<file path="src/rtl/prince_mask_pkg.sv">
// Shared types, S-box tables and randomness layout for the masked PRINCE S-box pipeline.
// PRINCE_SBOX_REMASK_OUT_EN adds an output refresh register (latency 5, 51 random bits).
package prince_mask_pkg;

    typedef logic [3:0] nibble_t;

    typedef struct packed {
        nibble_t s3;
        nibble_t s2;
        nibble_t s1;
    } shares3_t;

    localparam nibble_t SBOX [16] = '{
        4'hB, 4'hF, 4'h3, 4'h2, 4'hA, 4'hC, 4'h9, 4'h1,
        4'h6, 4'h7, 4'h8, 4'h0, 4'hE, 4'h5, 4'hD, 4'h4
    };

    localparam nibble_t SBOX_INV [16] = '{
        4'hB, 4'h7, 4'h3, 4'h2, 4'hF, 4'hD, 4'h8, 4'h9,
        4'hA, 4'h6, 4'h4, 4'h0, 4'h5, 4'hE, 4'hC, 4'h1
    };

    localparam int R_Q1   = 13;
    localparam int R_Q2   = 12;
    localparam int R_Q3   = 18;
    localparam int R_OUT  = 8;
    localparam int R_BASE = R_Q1 + R_Q2 + R_Q3;

`ifdef PRINCE_SBOX_REMASK_OUT_EN
    localparam int LAT_SBOX = 5;
    localparam int R_W_DEF  = R_BASE + R_OUT;
`else
    localparam int LAT_SBOX = 4;
    localparam int R_W_DEF  = R_BASE;
`endif

    // Algebraic normal form of output bit b: bit u set means monomial prod(x[j], j in u) is present.
    function automatic logic [15:0] sbox_anf(input int b);
        logic [15:0] a;
        for (int x = 0; x < 16; x++) begin
            a[x] = SBOX[x][b];
        end
        for (int i = 0; i < 4; i++) begin
            for (int x = 0; x < 16; x++) begin
                if (((x >> i) & 1) == 1) begin
                    a[x] = a[x] ^ a[x ^ (1 << i)];
                end
            end
        end
        return a;
    endfunction

    // Share of the monomial vector: bit 0 is the constant term, bits 1/2/4/8 are x[0..3].
    function automatic logic [15:0] to_mono(input nibble_t x, input logic one);
        logic [15:0] m;
        m    = '0;
        m[0] = one;
        m[1] = x[0];
        m[2] = x[1];
        m[4] = x[2];
        m[8] = x[3];
        return m;
    endfunction

endpackage

</file>
<file path="src/rtl/prince_q_stage_masked.sv">
// One registered 3-share quadratic layer over the monomial vector: builds all monomials of
// degree DEG as masked products of a lower-degree pair, refreshes, and registers when en.
module prince_q_stage_masked
    import prince_mask_pkg::*;
#(
    parameter int DEG    = 2,
    parameter int R_BITS = 13
) (
    input  logic              clk,
    input  logic              rst_n,
    input  logic              en,
    input  logic [15:0]       a1,
    input  logic [15:0]       a2,
    input  logic [15:0]       a3,
    input  logic [R_BITS-1:0] rnd,
    output logic [15:0]       m1,
    output logic [15:0]       m2,
    output logic [15:0]       m3
);

    logic [15:0] n1, n2, n3;
    logic        z12, z13, z23, t;
    int          k, lo, hi;

    always_comb begin
        n1  = a1;
        n2  = a2;
        n3  = a3;
        z12 = 1'b0;
        z13 = 1'b0;
        z23 = 1'b0;
        t   = 1'b0;
        k   = 0;
        lo  = 0;
        hi  = 0;
        for (int i = 1; i < 16; i++) begin
            if ($countones(i[3:0]) == DEG) begin
                lo  = i & (-i);
                hi  = i ^ lo;
                z12 = rnd[(3 * k) % R_BITS];
                z13 = rnd[(3 * k + 1) % R_BITS];
                z23 = rnd[(3 * k + 2) % R_BITS];
                // Each cross-domain mask enters exactly two share domains, so it cancels in the sum.
                n1[i] = (a1[lo] & a1[hi]) ^ ((a1[lo] & a2[hi]) ^ z12) ^ ((a1[lo] & a3[hi]) ^ z13);
                n2[i] = (a2[lo] & a2[hi]) ^ ((a2[lo] & a1[hi]) ^ z12) ^ ((a2[lo] & a3[hi]) ^ z23);
                n3[i] = (a3[lo] & a3[hi]) ^ ((a3[lo] & a1[hi]) ^ z13) ^ ((a3[lo] & a2[hi]) ^ z23);
                k = k + 1;
            end
        end
        for (int i = 0; i < 16; i++) begin
            t     = rnd[(3 * k + i) % R_BITS];
            n1[i] = n1[i] ^ t;
            n3[i] = n3[i] ^ t;
        end
    end

    always_ff @(posedge clk or negedge rst_n) begin
        if (!rst_n) begin
            m1 <= '0;
            m2 <= '0;
            m3 <= '0;
        end else if (en) begin
            m1 <= n1;
            m2 <= n2;
            m3 <= n3;
        end
    end

endmodule

</file>
<file path="src/rtl/prince_sbox_fwd_masked.sv">
// 3-share masked forward PRINCE S-box, one nibble per cycle, 4-cycle latency.
// PRINCE_SBOX_REMASK_OUT_EN adds a refreshed output register (latency 5, R_W 51).
module prince_sbox_fwd_masked
    import prince_mask_pkg::*;
#(
    parameter int R_W    = R_W_DEF,
    parameter int SHARES = 3
) (
    input  logic           clk,
    input  logic           rst_n,
    input  logic           in_valid,
    input  logic [3:0]     in1,
    input  logic [3:0]     in2,
    input  logic [3:0]     in3,
    input  logic [R_W-1:0] r,
    output logic           out_valid,
    output logic [3:0]     out1,
    output logic [3:0]     out2,
    output logic [3:0]     out3,
    output logic           busy
);

    localparam int LO_Q2 = R_Q1;
    localparam int LO_Q3 = R_Q1 + R_Q2;
    localparam int LO_RO = R_BASE;
    localparam logic [3:0][15:0] ANF = {sbox_anf(3), sbox_anf(2), sbox_anf(1), sbox_anf(0)};

    if (SHARES != 3) begin : g_shares_chk
        $error("prince_sbox_fwd_masked supports SHARES == 3 only");
    end

    logic [LAT_SBOX-1:0] vld;
    shares3_t            in_q;
    logic [R_W-1:0]      r_d0;
    logic [R_W-1:LO_Q2]  r_d1;
    logic [R_W-1:LO_Q3]  r_d2;
    logic [15:0]         q1_m1, q1_m2, q1_m3;
    logic [15:0]         q2_m1, q2_m2, q2_m3;
    logic [15:0]         q3_m1, q3_m2, q3_m3;
    nibble_t             c1, c2, c3;

    // Randomness travels with its nibble, so each stage consumes only its own slice.
    always_ff @(posedge clk or negedge rst_n) begin
        if (!rst_n) begin
            vld  <= '0;
            in_q <= '0;
            r_d0 <= '0;
            r_d1 <= '0;
            r_d2 <= '0;
        end else begin
            vld <= {vld[LAT_SBOX-2:0], in_valid};
            if (in_valid) begin
                in_q <= {in3, in2, in1};
                r_d0 <= r;
            end
            if (vld[0]) r_d1 <= r_d0[R_W-1:LO_Q2];
            if (vld[1]) r_d2 <= r_d1[R_W-1:LO_Q3];
        end
    end

    prince_q_stage_masked #(.DEG(2), .R_BITS(R_Q1)) u_q1 (
        .clk   (clk),
        .rst_n (rst_n),
        .en    (vld[0]),
        .a1    (to_mono(in_q.s1, 1'b1)),
        .a2    (to_mono(in_q.s2, 1'b0)),
        .a3    (to_mono(in_q.s3, 1'b0)),
        .rnd   (r_d0[LO_Q2-1:0]),
        .m1    (q1_m1),
        .m2    (q1_m2),
        .m3    (q1_m3)
    );

    prince_q_stage_masked #(.DEG(3), .R_BITS(R_Q2)) u_q2 (
        .clk   (clk),
        .rst_n (rst_n),
        .en    (vld[1]),
        .a1    (q1_m1),
        .a2    (q1_m2),
        .a3    (q1_m3),
        .rnd   (r_d1[LO_Q3-1:LO_Q2]),
        .m1    (q2_m1),
        .m2    (q2_m2),
        .m3    (q2_m3)
    );

    prince_q_stage_masked #(.DEG(4), .R_BITS(R_Q3)) u_q3 (
        .clk   (clk),
        .rst_n (rst_n),
        .en    (vld[2]),
        .a1    (q2_m1),
        .a2    (q2_m2),
        .a3    (q2_m3),
        .rnd   (r_d2[LO_Q3+R_Q3-1:LO_Q3]),
        .m1    (q3_m1),
        .m2    (q3_m2),
        .m3    (q3_m3)
    );

    // Linear ANF map, applied within each share domain only.
    always_comb begin
        c1 = '0;
        c2 = '0;
        c3 = '0;
        for (int b = 0; b < 4; b++) begin
            c1[b] = ^(ANF[b] & q3_m1);
            c2[b] = ^(ANF[b] & q3_m2);
            c3[b] = ^(ANF[b] & q3_m3);
        end
    end

`ifdef PRINCE_SBOX_REMASK_OUT_EN
    logic [R_W-1:LO_RO] r_d3;
    nibble_t            o1, o2, o3;
    nibble_t            ra, rb;

    assign ra = r_d3[LO_RO+3:LO_RO];
    assign rb = r_d3[LO_RO+7:LO_RO+4];

    always_ff @(posedge clk or negedge rst_n) begin
        if (!rst_n) begin
            r_d3 <= '0;
            o1   <= '0;
            o2   <= '0;
            o3   <= '0;
        end else begin
            if (vld[2]) r_d3 <= r_d2[R_W-1:LO_RO];
            if (vld[3]) begin
                o1 <= c1 ^ ra;
                o2 <= c2 ^ rb;
                o3 <= c3 ^ ra ^ rb;
            end
        end
    end

    assign out1 = o1;
    assign out2 = o2;
    assign out3 = o3;
`else
    assign out1 = c1;
    assign out2 = c2;
    assign out3 = c3;
`endif

    assign out_valid = vld[LAT_SBOX-1];
    assign busy      = |vld;

endmodule

</file>
<file path="config.mk">
export PLATFORM = asap7
export DESIGN_NAME = prince_sbox_fwd_masked
export DESIGN_NICKNAME = d
export VERILOG_FILES = /design/src/rtl/prince_mask_pkg.sv /design/src/rtl/prince_q_stage_masked.sv /design/src/rtl/prince_sbox_fwd_masked.sv
export SDC_FILE = /design/constraint.sdc
export NUM_CORES = 1
export LEC_CHECK = 0
export BUFFER_PORTS_ARGS = -buffer_cell BUFx3_ASAP7_75t_R
export CAP_MARGIN = 0
export CORE_ASPECT_RATIO = 1.75
export CORE_UTILIZATION = 30
export CORNER = BC
export DETAILED_ROUTE_END_ITERATION = 10
export GPL_TIMING_DRIVEN = 0
export REMOVE_ABC_BUFFERS = 1
export SYNTH_ARGS = -nofsm -noshare
export SYNTH_HDL_FRONTEND = slang
export SYNTH_HIERARCHICAL = 1
export SYNTH_MINIMUM_KEEP_SIZE = 0
export SYNTH_SLANG_ARGS = --single-unit
</file>
<file path="constraint.sdc">
# times in ps, capacitances in fF
create_clock -name clk -period 161 [get_ports clk]
set_input_delay 8.05 -clock clk [delete_from_list [all_inputs] [get_ports clk]]
set_output_delay 8.05 -clock clk [all_outputs]
set_load 2 [all_outputs]
</file>
==> metrics.txt, run 1 <==
# TYPE chip_impl_metric gauge
chip_impl_metric{name="grt_use_total",unit="%"} 6.14
chip_impl_info{name="grt_setup_unrepaired",value="yes"} 1
chip_impl_metric{name="timing.reg2reg.worst_path_depth",unit=""} 7
chip_impl_metric{name="drtPass1Iterations",unit=""} 3
chip_impl_metric{name="fin_worst_hold_slack",unit="ps"} 2.81
chip_impl_metric{name="global_route.overflow_total",unit=""} 0
chip_impl_metric{name="viasPerCell",unit=""} 5.49
chip_impl_metric{name="routed-wl-m3",unit="um"} 2100
chip_impl_metric{name="cts_inserted_buffers",unit=""} 13
chip_impl_metric{name="drc",unit=""} 0
chip_impl_metric{name="die_w",unit="um"} 20.4
chip_impl_metric{name="hold_viol",unit=""} 0
chip_impl_metric{name="leakage_power_total",unit="nW"} 132
chip_impl_metric{name="detail_route.wirelength",unit="um"} 3530
chip_impl_info{name="crit-reg2reg-capture",value="r_d1[16]"} 1
chip_impl_metric{name="syn-mean-instance-area",unit="um2"} 0.152
chip_impl_metric{name="top_level_ports",unit=""} 72
chip_impl_metric{name="clock_sinks",unit=""} 221
chip_impl_metric{name="final_design_area_no_fill",unit="um2"} 238
chip_impl_metric{name="cp_data_required_time",unit="ps"} 153
chip_impl_metric{name="area_delta_synth_final",unit="%"} 33.1
chip_impl_info{name="tritoncts",value="built"} 1
chip_impl_metric{name="final.period_utilization",unit="%"} 132
chip_impl_metric{name="dpl-instance-area",unit="um2"} 198
chip_impl_metric{name="port_buffers",unit=""} 68
chip_impl_metric{name="worst_ir_drop_vdd",unit="mV"} 10.5
chip_impl_metric{name="cp.arrival",unit="ps"} 204
chip_impl_metric{name="detail_route.iter0.violations",unit=""} 204
chip_impl_metric{name="vias",unit=""} 11100
chip_impl_metric{name="timing.final.crit_period",unit="ps"} 212
chip_impl_info{name="mostFrequentLayoutCell",value="BUFx2_ASAP7_75t_R"} 1
chip_impl_metric{name="grt_pass1_vias",unit=""} 10900
chip_impl_info{name="start_kind",value="register"} 1
chip_impl_metric{name="floorplan.die_area",unit="um2"} 701
chip_impl_metric{name="start_util",unit="%"} 30.2
chip_impl_metric{name="globalplace.congestion",unit=""} 0.544
chip_impl_metric{name="finalPower",unit="mW"} 8.96
chip_impl_info{name="layout.cells.most_common_list",value="BUFx2_ASAP7_75t_R, TIEHIx1_ASAP7_75t_R, DFFASRHQNx1_ASAP7_75t_R, BUFx3_ASAP7_75t_R, INVx1_ASAP7_75t_R"} 1
chip_impl_metric{name="syn-instance-count",unit=""} 1177
chip_impl_metric{name="clockBufferDepth",unit=""} 3
chip_impl_metric{name="insertedDiodeCount",unit=""} 0
chip_impl_metric{name="maxClockFrequency",unit="MHz"} 4720
chip_impl_metric{name="timing_max_transition_violations_final",unit=""} 0
chip_impl_metric{name="fp-row-count",unit=""} 119
chip_impl_metric{name="core_area",unit="um2"} 592
chip_impl_metric{name="m4_length",unit="um"} 150
chip_impl_metric{name="routedWlPerCell",unit="um"} 1.75
chip_impl_info{name="type_of_the_tightest_min_delay_check",value="primary input to register"} 1
chip_impl_metric{name="route.layer.m2.wl",unit="um"} 1200
chip_impl_info{name="timing.rr.start",value="vld[0]"} 1
chip_impl_metric{name="final_setup_violation_count",unit=""} 62
chip_impl_metric{name="post_route_cells_drive_above_1_share",unit="%"} 46.6
chip_impl_metric{name="grt_start_max_net_pins",unit=""} 76
chip_impl_info{name="worst_min_delay_path_endpoint",value="r_d0[22]"} 1
chip_impl_metric{name="min_delay_path_depth",unit=""} 6
chip_impl_metric{name="clk_transition_reported_paths",unit="ps"} 14
chip_impl_metric{name="power.density",unit="nW/um2"} 37700
chip_impl_info{name="critical_path.endpoint_type",value="output pin"} 1
chip_impl_metric{name="share_of_the_core_filled_with_cells_in_the_final_layout",unit="%"} 40.2
chip_impl_metric{name="crit_path_max_fanout",unit=""} 2
chip_impl_metric{name="synth-warning-count",unit=""} 35
chip_impl_metric{name="relSlewSlack",unit="%"} 56.0
chip_impl_metric{name="ant_nets",unit=""} 0
chip_impl_info{name="status",value="complete, but fails checks"} 1
chip_impl_metric{name="clkLatencyLatePin",unit="ps"} 63
chip_impl_metric{name="finalClockSkew",unit="ps"} 5.89
chip_impl_metric{name="nets",unit=""} 1831
chip_impl_metric{name="layout.area.seq",unit="um2"} 83.8
chip_impl_metric{name="multiInputGateArea",unit="um2"} 83.5
chip_impl_metric{name="first_pass_grt_wire_length",unit="um"} 5540
chip_impl_info{name="critPathKind",value="register to output pin"} 1
chip_impl_info{name="violated_checks",value="negative setup slack"} 1
chip_impl_metric{name="postLayoutSetupSlackWorst",unit="ps"} -51.0
chip_impl_metric{name="max_cap_viol_count",unit=""} 0
chip_impl_metric{name="cts_h_tree_lvls",unit=""} 1
chip_impl_metric{name="pre_cts_setup_slack",unit="ps"} -137
chip_impl_info{name="clockRootBuffer",value="BUFx8_ASAP7_75t_R"} 1
chip_impl_info{name="hp-start",value="r[22]"} 1
chip_impl_metric{name="reg2reg_slack",unit="ps"} -19
chip_impl_metric{name="place.detailed.hpwl",unit="um"} 2180
chip_impl_metric{name="tightestPinTransition",unit="ps"} 141
chip_impl_metric{name="syn-cell-area",unit="um2"} 179
chip_impl_metric{name="floorplan.die.height",unit="um"} 34.3
chip_impl_metric{name="n_fill_cell",unit=""} 2742
[report_power, final]
group / switching [mW] / internal [mW]
registers: 0.231 / 2.40
clock network: 0.749 / 0.848
logic: 1.98 / 2.75
total: 2.96 / 6.00
[flip-flops by register name (all words and copies together), names as in the netlist]
name / count
u_q3/m1: 15
u_q1/m2: 11
u_q3/m2: 15
r_d2: 15
r_d0: 40
u_q1/m3: 11
in_q: 12
vld: 4
r_d1: 27
u_q2/m2: 15
u_q3/m3: 15
u_q1/m1: 11
u_q2/m3: 15
u_q2/m1: 15
[critical path, cell delays in order (launching register included)]
cell and delay, ps:
DFFASRHQNx1_ASAP7_75t_R 40, INVx1_ASAP7_75t_R 11, XOR2x2_ASAP7_75t_R 29, XNOR2x2_ASAP7_75t_R 27, XOR2x1_ASAP7_75t_R 18, BUFx3_ASAP7_75t_R 15
[metrics by stage]
| step | setup TNS (ps) | cells |
|---|---|---|
| floorplan | -13285 | 1335 |
| global placement | -31529 | 1641 |
| detailed placement | -8683 | 1649 |
| CTS | -1315 | 1997 |
| global route | -1525 | 2018 |
| finish | -1121 | 2018 |
[per-layer routing]
layer,GRT usage [%],part of all wire (%)
M3,15.1,60
M2,12.1,34
M5,1.24,2.0
M6,0,0
M4,0.761,4.2
M7,0,0
[area by class of cell]
cell class	instances	area share [%]
multi-input cells	704	35.2
repair inverters	5	0.172
well taps	238	2.92
clock buffers	18	1.99
repair buffers	418	16.1
clock inverters	4	0.282
tie cells	224	4.12
flip-flops and latches	221	35.3
inverters	186	3.94
[repair_timing]
action | 4_1_cts | 5_1_grt
setup buffers | 91 | 24
pin swaps | 94 | 36
setup endpoints to repair | 164 | 106
hold endpoints to repair | 130 | 3
hold buffers | 224 | 1
cloned | 13 | 3
[worst max path at each step]
stage	startpoint	end	slack (ps)	cells after the start
after global routing	u_q3/m2[9]	out2[2]	-60	5
after CTS	u_q3/m3[9]	out3[2]	-55	5
after floorplan	vld[0]	u_q1/m3[12]	-142	4
final	u_q3/m3[3]	out3[2]	-51	5
after global placement	vld[0]	u_q1/m3[12]	-221	4
after detailed placement	vld[0]	u_q1/m1[4]	-137	5
Note: power is estimated with default switching activity, not from simulation.
==> run 2: changes to the inputs <==
--- a/config.mk
+++ b/config.mk
@@ -13,6 +13,7 @@
 export DETAILED_ROUTE_END_ITERATION = 10
 export GPL_TIMING_DRIVEN = 0
 export REMOVE_ABC_BUFFERS = 1
+export SKIP_CTS_REPAIR_TIMING = 1
 export SYNTH_ARGS = -nofsm -noshare
 export SYNTH_HDL_FRONTEND = slang
 export SYNTH_HIERARCHICAL = 1
==> metrics.txt, run 2 (synthesized netlist as in run 1, its figures left out) <==
# TYPE chip_impl_metric gauge
chip_impl_info{name="critical_path.endpoint_type",value="output pin"} 1
chip_impl_info{name="timing.critical_path.slowest_stage_cell",value="DFFASRHQNx1_ASAP7_75t_R"} 1
chip_impl_metric{name="detail_route.wirelength",unit="um"} 3560
chip_impl_metric{name="area_delta_synth_final",unit="%"} 33.6
chip_impl_metric{name="cts_h_tree_lvls",unit=""} 1
chip_impl_info{name="crit_path_start",value="u_q3/m3[3]"} 1
chip_impl_info{name="critPathKind",value="register to output pin"} 1
chip_impl_metric{name="post_route_cells_drive_above_1_share",unit="%"} 46.8
chip_impl_metric{name="viasPerCell",unit=""} 5.51
chip_impl_metric{name="leakage_power_total",unit="nW"} 133
chip_impl_metric{name="drtPass1Iterations",unit=""} 4
chip_impl_info{name="layout.cells.most_common_list",value="BUFx2_ASAP7_75t_R, TIEHIx1_ASAP7_75t_R, DFFASRHQNx1_ASAP7_75t_R, BUFx3_ASAP7_75t_R, INVx1_ASAP7_75t_R"} 1
chip_impl_metric{name="clk_transition_reported_paths",unit="ps"} 14
chip_impl_info{name="status",value="complete, but fails checks"} 1
chip_impl_info{name="tritoncts",value="built"} 1
chip_impl_info{name="mostFrequentLayoutCell",value="BUFx2_ASAP7_75t_R"} 1
chip_impl_info{name="timing.rr.start",value="u_q1/m1[12]"} 1
chip_impl_metric{name="clkLatencyLatePin",unit="ps"} 66
chip_impl_metric{name="tightestPinTransition",unit="ps"} 162
chip_impl_metric{name="maxClockFrequency",unit="MHz"} 4700
chip_impl_metric{name="routed-wl-m3",unit="um"} 2090
chip_impl_metric{name="grt_pass1_vias",unit=""} 8992
chip_impl_metric{name="dpl-instance-area",unit="um2"} 198
chip_impl_metric{name="vias",unit=""} 11200
chip_impl_metric{name="first_pass_grt_wire_length",unit="um"} 4670
chip_impl_info{name="crit-reg2reg-capture",value="u_q2/m2[13]"} 1
chip_impl_metric{name="timing.final.crit_period",unit="ps"} 213
chip_impl_metric{name="place.detailed.hpwl",unit="um"} 2180
chip_impl_metric{name="clockBufferDepth",unit=""} 3
chip_impl_info{name="violated_checks",value="negative hold slack, negative setup slack"} 1
chip_impl_metric{name="final.period_utilization",unit="%"} 132
chip_impl_metric{name="insertedDiodeCount",unit=""} 0
chip_impl_metric{name="start_util",unit="%"} 30.2
chip_impl_metric{name="top_level_ports",unit=""} 72
chip_impl_metric{name="timing.reg2reg.worst_path_depth",unit=""} 6
chip_impl_metric{name="cts_inserted_buffers",unit=""} 13
chip_impl_metric{name="routedWlPerCell",unit="um"} 1.76
chip_impl_info{name="max_flop_register",value="r_d0"} 1
chip_impl_info{name="start_kind",value="register"} 1
chip_impl_metric{name="final_setup_violation_count",unit=""} 76
chip_impl_metric{name="floorplan.die_area",unit="um2"} 701
chip_impl_metric{name="timing_max_transition_violations_final",unit=""} 0
chip_impl_metric{name="n_fill_cell",unit=""} 2747
chip_impl_metric{name="cp.arrival",unit="ps"} 205
chip_impl_metric{name="reg2reg_slack",unit="ps"} -24
chip_impl_metric{name="relSlewSlack",unit="%"} 49.5
chip_impl_metric{name="finish.cell_count_without_fillers",unit=""} 2028
chip_impl_metric{name="ant_nets",unit=""} 0
chip_impl_info{name="reg_top3",value="r_d0 x40, r_d1 x27"} 1
chip_impl_metric{name="globalplace.congestion",unit=""} 0.544
chip_impl_metric{name="fin_worst_hold_slack",unit="ps"} -3.12
chip_impl_info{name="type_of_the_tightest_min_delay_check",value="primary input to asynchronous set/reset pin"} 1
chip_impl_metric{name="detail_route.iter0.violations",unit=""} 164
chip_impl_metric{name="pre_cts_setup_slack",unit="ps"} -137
chip_impl_metric{name="worst_ir_drop_vdd",unit="mV"} 10.5
chip_impl_metric{name="clock_sinks",unit=""} 221
chip_impl_metric{name="cp_data_required_time",unit="ps"} 153
chip_impl_metric{name="global_route.overflow_total",unit=""} 0
chip_impl_metric{name="m4_length",unit="um"} 148
chip_impl_metric{name="grt_use_total",unit="%"} 5.10
chip_impl_metric{name="drc",unit=""} 0
chip_impl_metric{name="largest_register_ff_count",unit=""} 40
chip_impl_metric{name="finalPower",unit="mW"} 8.93
chip_impl_metric{name="grt_start_max_net_pins",unit=""} 79
chip_impl_metric{name="floorplan.die.height",unit="um"} 34.3
chip_impl_metric{name="crit_path_max_fanout",unit=""} 2
chip_impl_metric{name="nets",unit=""} 1841
chip_impl_info{name="clockRootBuffer",value="BUFx8_ASAP7_75t_R"} 1
chip_impl_metric{name="postLayoutSetupSlackWorst",unit="ps"} -51.8
chip_impl_metric{name="max_cap_viol_count",unit=""} 0
chip_impl_metric{name="route.layer.m2.wl",unit="um"} 1240
chip_impl_metric{name="fp-row-count",unit=""} 119
chip_impl_info{name="grt_setup_unrepaired",value="yes"} 1
chip_impl_info{name="setup.worst_path.end",value="out3[2]"} 1
chip_impl_metric{name="share_of_the_core_filled_with_cells_in_the_final_layout",unit="%"} 40.3
chip_impl_metric{name="slowest_delay",unit="ps"} 40
chip_impl_metric{name="finalClockSkew",unit="ps"} 8.26
chip_impl_metric{name="place_inst",unit=""} 1649
chip_impl_info{name="top_layer_used",value="M5"} 1
chip_impl_metric{name="port_buffers",unit=""} 68
chip_impl_metric{name="hold_viol",unit=""} 1
chip_impl_metric{name="final_design_area_no_fill",unit="um2"} 238
chip_impl_metric{name="power.density",unit="nW/um2"} 37500
chip_impl_metric{name="core_area",unit="um2"} 592
chip_impl_info{name="critical_path.cell_chain",value="INVx1, XOR2x2, XNOR2x2, XOR2x1, BUFx3"} 1
chip_impl_metric{name="die_w",unit="um"} 20.4
## run 2: worst min-delay path by stage
stage / end / slack, ps / startpoint / depth (start not counted)
global route: u_q3/m3[8] / -2 / rst_n / 5
detailed placement: in_q[5] / 21 / in2[1] / 2
finish: u_q3/m3[8] / -3 / rst_n / 5
floorplan: in_q[0] / -9 / rst_n / 0
CTS: r_d0[28] / -49 / r[28] / 2
global placement: r_d0[8] / 21 / r[8] / 2
## run 2: final cells by class
class | count | area (um2) | area share [%]
Timing Repair Buffer | 427 | 39.4 | 16.5
Clock inverter | 4 | 0.671 | 0.281
Multi-Input combinational cell | 704 | 83.4 | 35.0
Clock buffer | 18 | 4.74 | 1.99
Tap cell | 238 | 6.94 | 2.91
Timing Repair inverter | 6 | 0.437 | 0.183
Sequential cell | 221 | 83.8 | 35.1
Inverter | 186 | 9.36 | 3.93
Tie cell | 224 | 9.80 | 4.11
## run 2: layer usage
layer / track usage, % / up-vias
M1: - / 4357
M2: 10.9 / 6431
M3: 11.7 / 337
M4: 0.829 / 51
M5: 1.08 / 0
M6: 0 / 0
M7: 0 / -
## run 2: per-stage QoR
stage | hold slack, ps | setup TNS (ps)
finish | -3.12 | -1250
global route | -1.67 | -1590
CTS | -49.0 | -10101
detailed placement | 21.2 | -8683
global placement | 21.1 | -31529
floorplan | -8.85 | -13285
## run 2: worst max-delay path: cells and delay by family (launching register included)
family / cells / cell delay [ps]
buffers and inverters: 2 / 27
flip-flops: 1 / 40
XOR/XNOR: 3 / 74
## run 2: power by group
group	total, mW	internal, mW	switching (mW)
Clock	1.60	0.848	0.755
Sequential	2.63	2.40	0.231
Combinational	4.70	2.73	1.97
Total	8.93	5.98	2.96
==> run 3: changes to the inputs <==
--- a/config.mk
+++ b/config.mk
@@ -12,7 +12,6 @@
 export CORNER = BC
 export DETAILED_ROUTE_END_ITERATION = 10
 export GPL_TIMING_DRIVEN = 0
-export REMOVE_ABC_BUFFERS = 1
 export SKIP_CTS_REPAIR_TIMING = 1
 export SYNTH_ARGS = -nofsm -noshare
 export SYNTH_HDL_FRONTEND = slang
==> metrics.txt, run 3 (synthesized netlist as in run 1, its figures left out) <==
# TYPE chip_impl_metric gauge
chip_impl_info{name="hp-start",value="r[32]"} 1
chip_impl_metric{name="post_route_cells_drive_above_1_share",unit="%"} 46.1
chip_impl_metric{name="fp-row-count",unit=""} 119
chip_impl_info{name="critical_path.endpoint_type",value="output pin"} 1
chip_impl_metric{name="clk_transition_reported_paths",unit="ps"} 22
chip_impl_metric{name="grt_pass1_vias",unit=""} 9340
chip_impl_metric{name="detail_route.wirelength",unit="um"} 3470
chip_impl_metric{name="worst_ir_drop_vdd",unit="mV"} 11.3
chip_impl_info{name="crit_family",value="XOR/XNOR gates"} 1
chip_impl_metric{name="clock_sinks",unit=""} 221
chip_impl_metric{name="place_inst",unit=""} 1705
chip_impl_metric{name="leakage_power_total",unit="nW"} 128
chip_impl_metric{name="drtPass1Iterations",unit=""} 4
chip_impl_metric{name="nets",unit=""} 1850
chip_impl_metric{name="final_setup_violation_count",unit=""} 53
chip_impl_metric{name="timing_max_transition_violations_final",unit=""} 0
chip_impl_info{name="layout.cells.most_common_list",value="BUFx2_ASAP7_75t_R, TIEHIx1_ASAP7_75t_R, DFFASRHQNx1_ASAP7_75t_R, BUFx3_ASAP7_75t_R, INVx1_ASAP7_75t_R"} 1
chip_impl_metric{name="relSlewSlack",unit="%"} 45.0
chip_impl_info{name="status",value="complete, but fails checks"} 1
chip_impl_info{name="reg_top3",value="r_d0 x40, r_d1 x27"} 1
chip_impl_metric{name="globalplace.congestion",unit=""} 0.568
chip_impl_metric{name="vias",unit=""} 10900
chip_impl_info{name="timing.rr.start",value="in_q[11]"} 1
chip_impl_metric{name="tightestPinTransition",unit="ps"} 176
chip_impl_info{name="clockRootBuffer",value="BUFx8_ASAP7_75t_R"} 1
chip_impl_metric{name="finish.cell_count_without_fillers",unit=""} 2036
chip_impl_info{name="critPathKind",value="register to output pin"} 1
chip_impl_metric{name="cp_data_required_time",unit="ps"} 153
chip_impl_metric{name="max_cap_viol_count",unit=""} 0
chip_impl_metric{name="area_delta_synth_final",unit="%"} 31.4
chip_impl_metric{name="finalPower",unit="mW"} 8.71
chip_impl_metric{name="postLayoutSetupSlackWorst",unit="ps"} -48.3
chip_impl_metric{name="cts_inserted_buffers",unit=""} 12
chip_impl_metric{name="die_w",unit="um"} 20.4
chip_impl_metric{name="n_fill_cell",unit=""} 2723
chip_impl_metric{name="core_area",unit="um2"} 592
chip_impl_metric{name="insertedDiodeCount",unit=""} 0
chip_impl_metric{name="final.period_utilization",unit="%"} 130
chip_impl_metric{name="timing.final.crit_period",unit="ps"} 209
chip_impl_metric{name="maxClockFrequency",unit="MHz"} 4780
chip_impl_metric{name="clockBufferDepth",unit=""} 3
chip_impl_metric{name="global_route.overflow_total",unit=""} 0
chip_impl_info{name="critical_path.cell_chain",value="INVx1, XOR2x2, XNOR2x2, XOR2x1, BUFx3"} 1
chip_impl_metric{name="slowest_delay",unit="ps"} 39
chip_impl_metric{name="port_buffers",unit=""} 68
chip_impl_info{name="max_flop_register",value="r_d0"} 1
chip_impl_metric{name="grt_start_max_net_pins",unit=""} 91
chip_impl_info{name="mostFrequentLayoutCell",value="BUFx2_ASAP7_75t_R"} 1
chip_impl_metric{name="crit_path_max_fanout",unit=""} 2
chip_impl_info{name="grt_setup_unrepaired",value="yes"} 1
chip_impl_metric{name="cts_h_tree_lvls",unit=""} 1
chip_impl_metric{name="largest_register_ff_count",unit=""} 40
chip_impl_info{name="crit_path_start",value="u_q3/m2[9]"} 1
chip_impl_metric{name="cp.arrival",unit="ps"} 201
chip_impl_info{name="violated_checks",value="negative setup slack"} 1
chip_impl_metric{name="clkLatencyLatePin",unit="ps"} 65
chip_impl_metric{name="start_util",unit="%"} 30.2
chip_impl_metric{name="ant_nets",unit=""} 0
chip_impl_metric{name="finalClockSkew",unit="ps"} 8.66
chip_impl_metric{name="floorplan.die.height",unit="um"} 34.3
chip_impl_info{name="timing.critical_path.slowest_stage_cell",value="DFFASRHQNx1_ASAP7_75t_R"} 1
chip_impl_metric{name="grt_use_total",unit="%"} 5.61
chip_impl_info{name="tritoncts",value="built"} 1
chip_impl_metric{name="top_level_ports",unit=""} 72
chip_impl_metric{name="place.detailed.hpwl",unit="um"} 2670
chip_impl_metric{name="routedWlPerCell",unit="um"} 1.70
chip_impl_info{name="start_kind",value="register"} 1
chip_impl_metric{name="viasPerCell",unit=""} 5.37
chip_impl_metric{name="first_pass_grt_wire_length",unit="um"} 4970
chip_impl_metric{name="detail_route.iter0.violations",unit=""} 168
chip_impl_metric{name="critical_path_buf_inv_count",unit=""} 2
chip_impl_metric{name="hold_viol",unit=""} 0
chip_impl_metric{name="drc",unit=""} 0
chip_impl_metric{name="power.density",unit="nW/um2"} 37100
chip_impl_metric{name="fin_worst_hold_slack",unit="ps"} 1.01
chip_impl_info{name="type_of_the_tightest_min_delay_check",value="primary input to register"} 1
chip_impl_metric{name="floorplan.die_area",unit="um2"} 701
-- run 3: cell count changes in the layout (fill, tap and decap cells not counted), sizes merged --
cell,change
BUF,+13
INV,-5
-- run 3: routing by layer --
| layer | routed length [um] | share of wire (%) | track usage, % |
|---|---|---|---|
| M5 | 104 | 3.0 | 1.36 |
| M7 | 0 | 0 | 0 |
| M2 | 1110 | 32 | 10.0 |
| M6 | 0 | 0 | 0 |
| M4 | 124 | 3.6 | 0.941 |
| M3 | 2130 | 61 | 14.3 |
-- run 3: power breakdown --
| group | leakage, nW | switching [mW] | internal (mW) |
|---|---|---|---|
| clock network | 4.32 | 0.716 | 0.726 |
| registers | 26.1 | 0.225 | 2.40 |
| logic | 97.6 | 1.94 | 2.70 |
-- run 3: final timing paths --
check                               to  slack (ps)  cells after the start
setup / recovery               out2[2]         -48                      5
hold / removal                r_d0[32]           1                      6
setup reg to reg           u_q1/m2[12]         -23                      6
hold reg to reg               r_d1[38]          37                      1
max in group asynchronous     r_d2[32]          55                      7
min in group asynchronous   u_q2/m2[5]          11                      6
-- run 3: worst reg2reg max path, delay by kind of cell, from the launching register on --
kind            cells  stage delay, ps
compound gates      1              16
simple gates        1              16
flops               1              47
xor+xnor            3              77
buf+inv             1              14
-- run 3: final cells by class --
class	instances	area [um2]	share of cell area (%)
clock buffer	16	4.11	1.75
sequential	221	83.8	35.7
multi-input combinational	704	82.5	35.1
timing repair buffer	384	31.4	13.4
inverter	186	8.91	3.80
buffer	58	6.62	2.82
tie	224	9.80	4.17
tap	238	6.94	2.96
timing repair inverter	1	0.0583	0.0248
clock inverter	4	0.583	0.248
-- run 3: through the flow --
stage / worst slack, ps / TNS (ps) / utilization (%) / area (um2)
after floorplan: -10.6 / -178 / - / 189
after CTS: -54.9 / -2226 / 35.1 / 208
after global routing: -56.3 / -1295 / 39.7 / 235
after detailed placement: -24.6 / -1058 / 34.3 / 203
after global placement: -49.1 / -7956 / 34.1 / 202
final: -48.3 / -1028 / 39.7 / 235
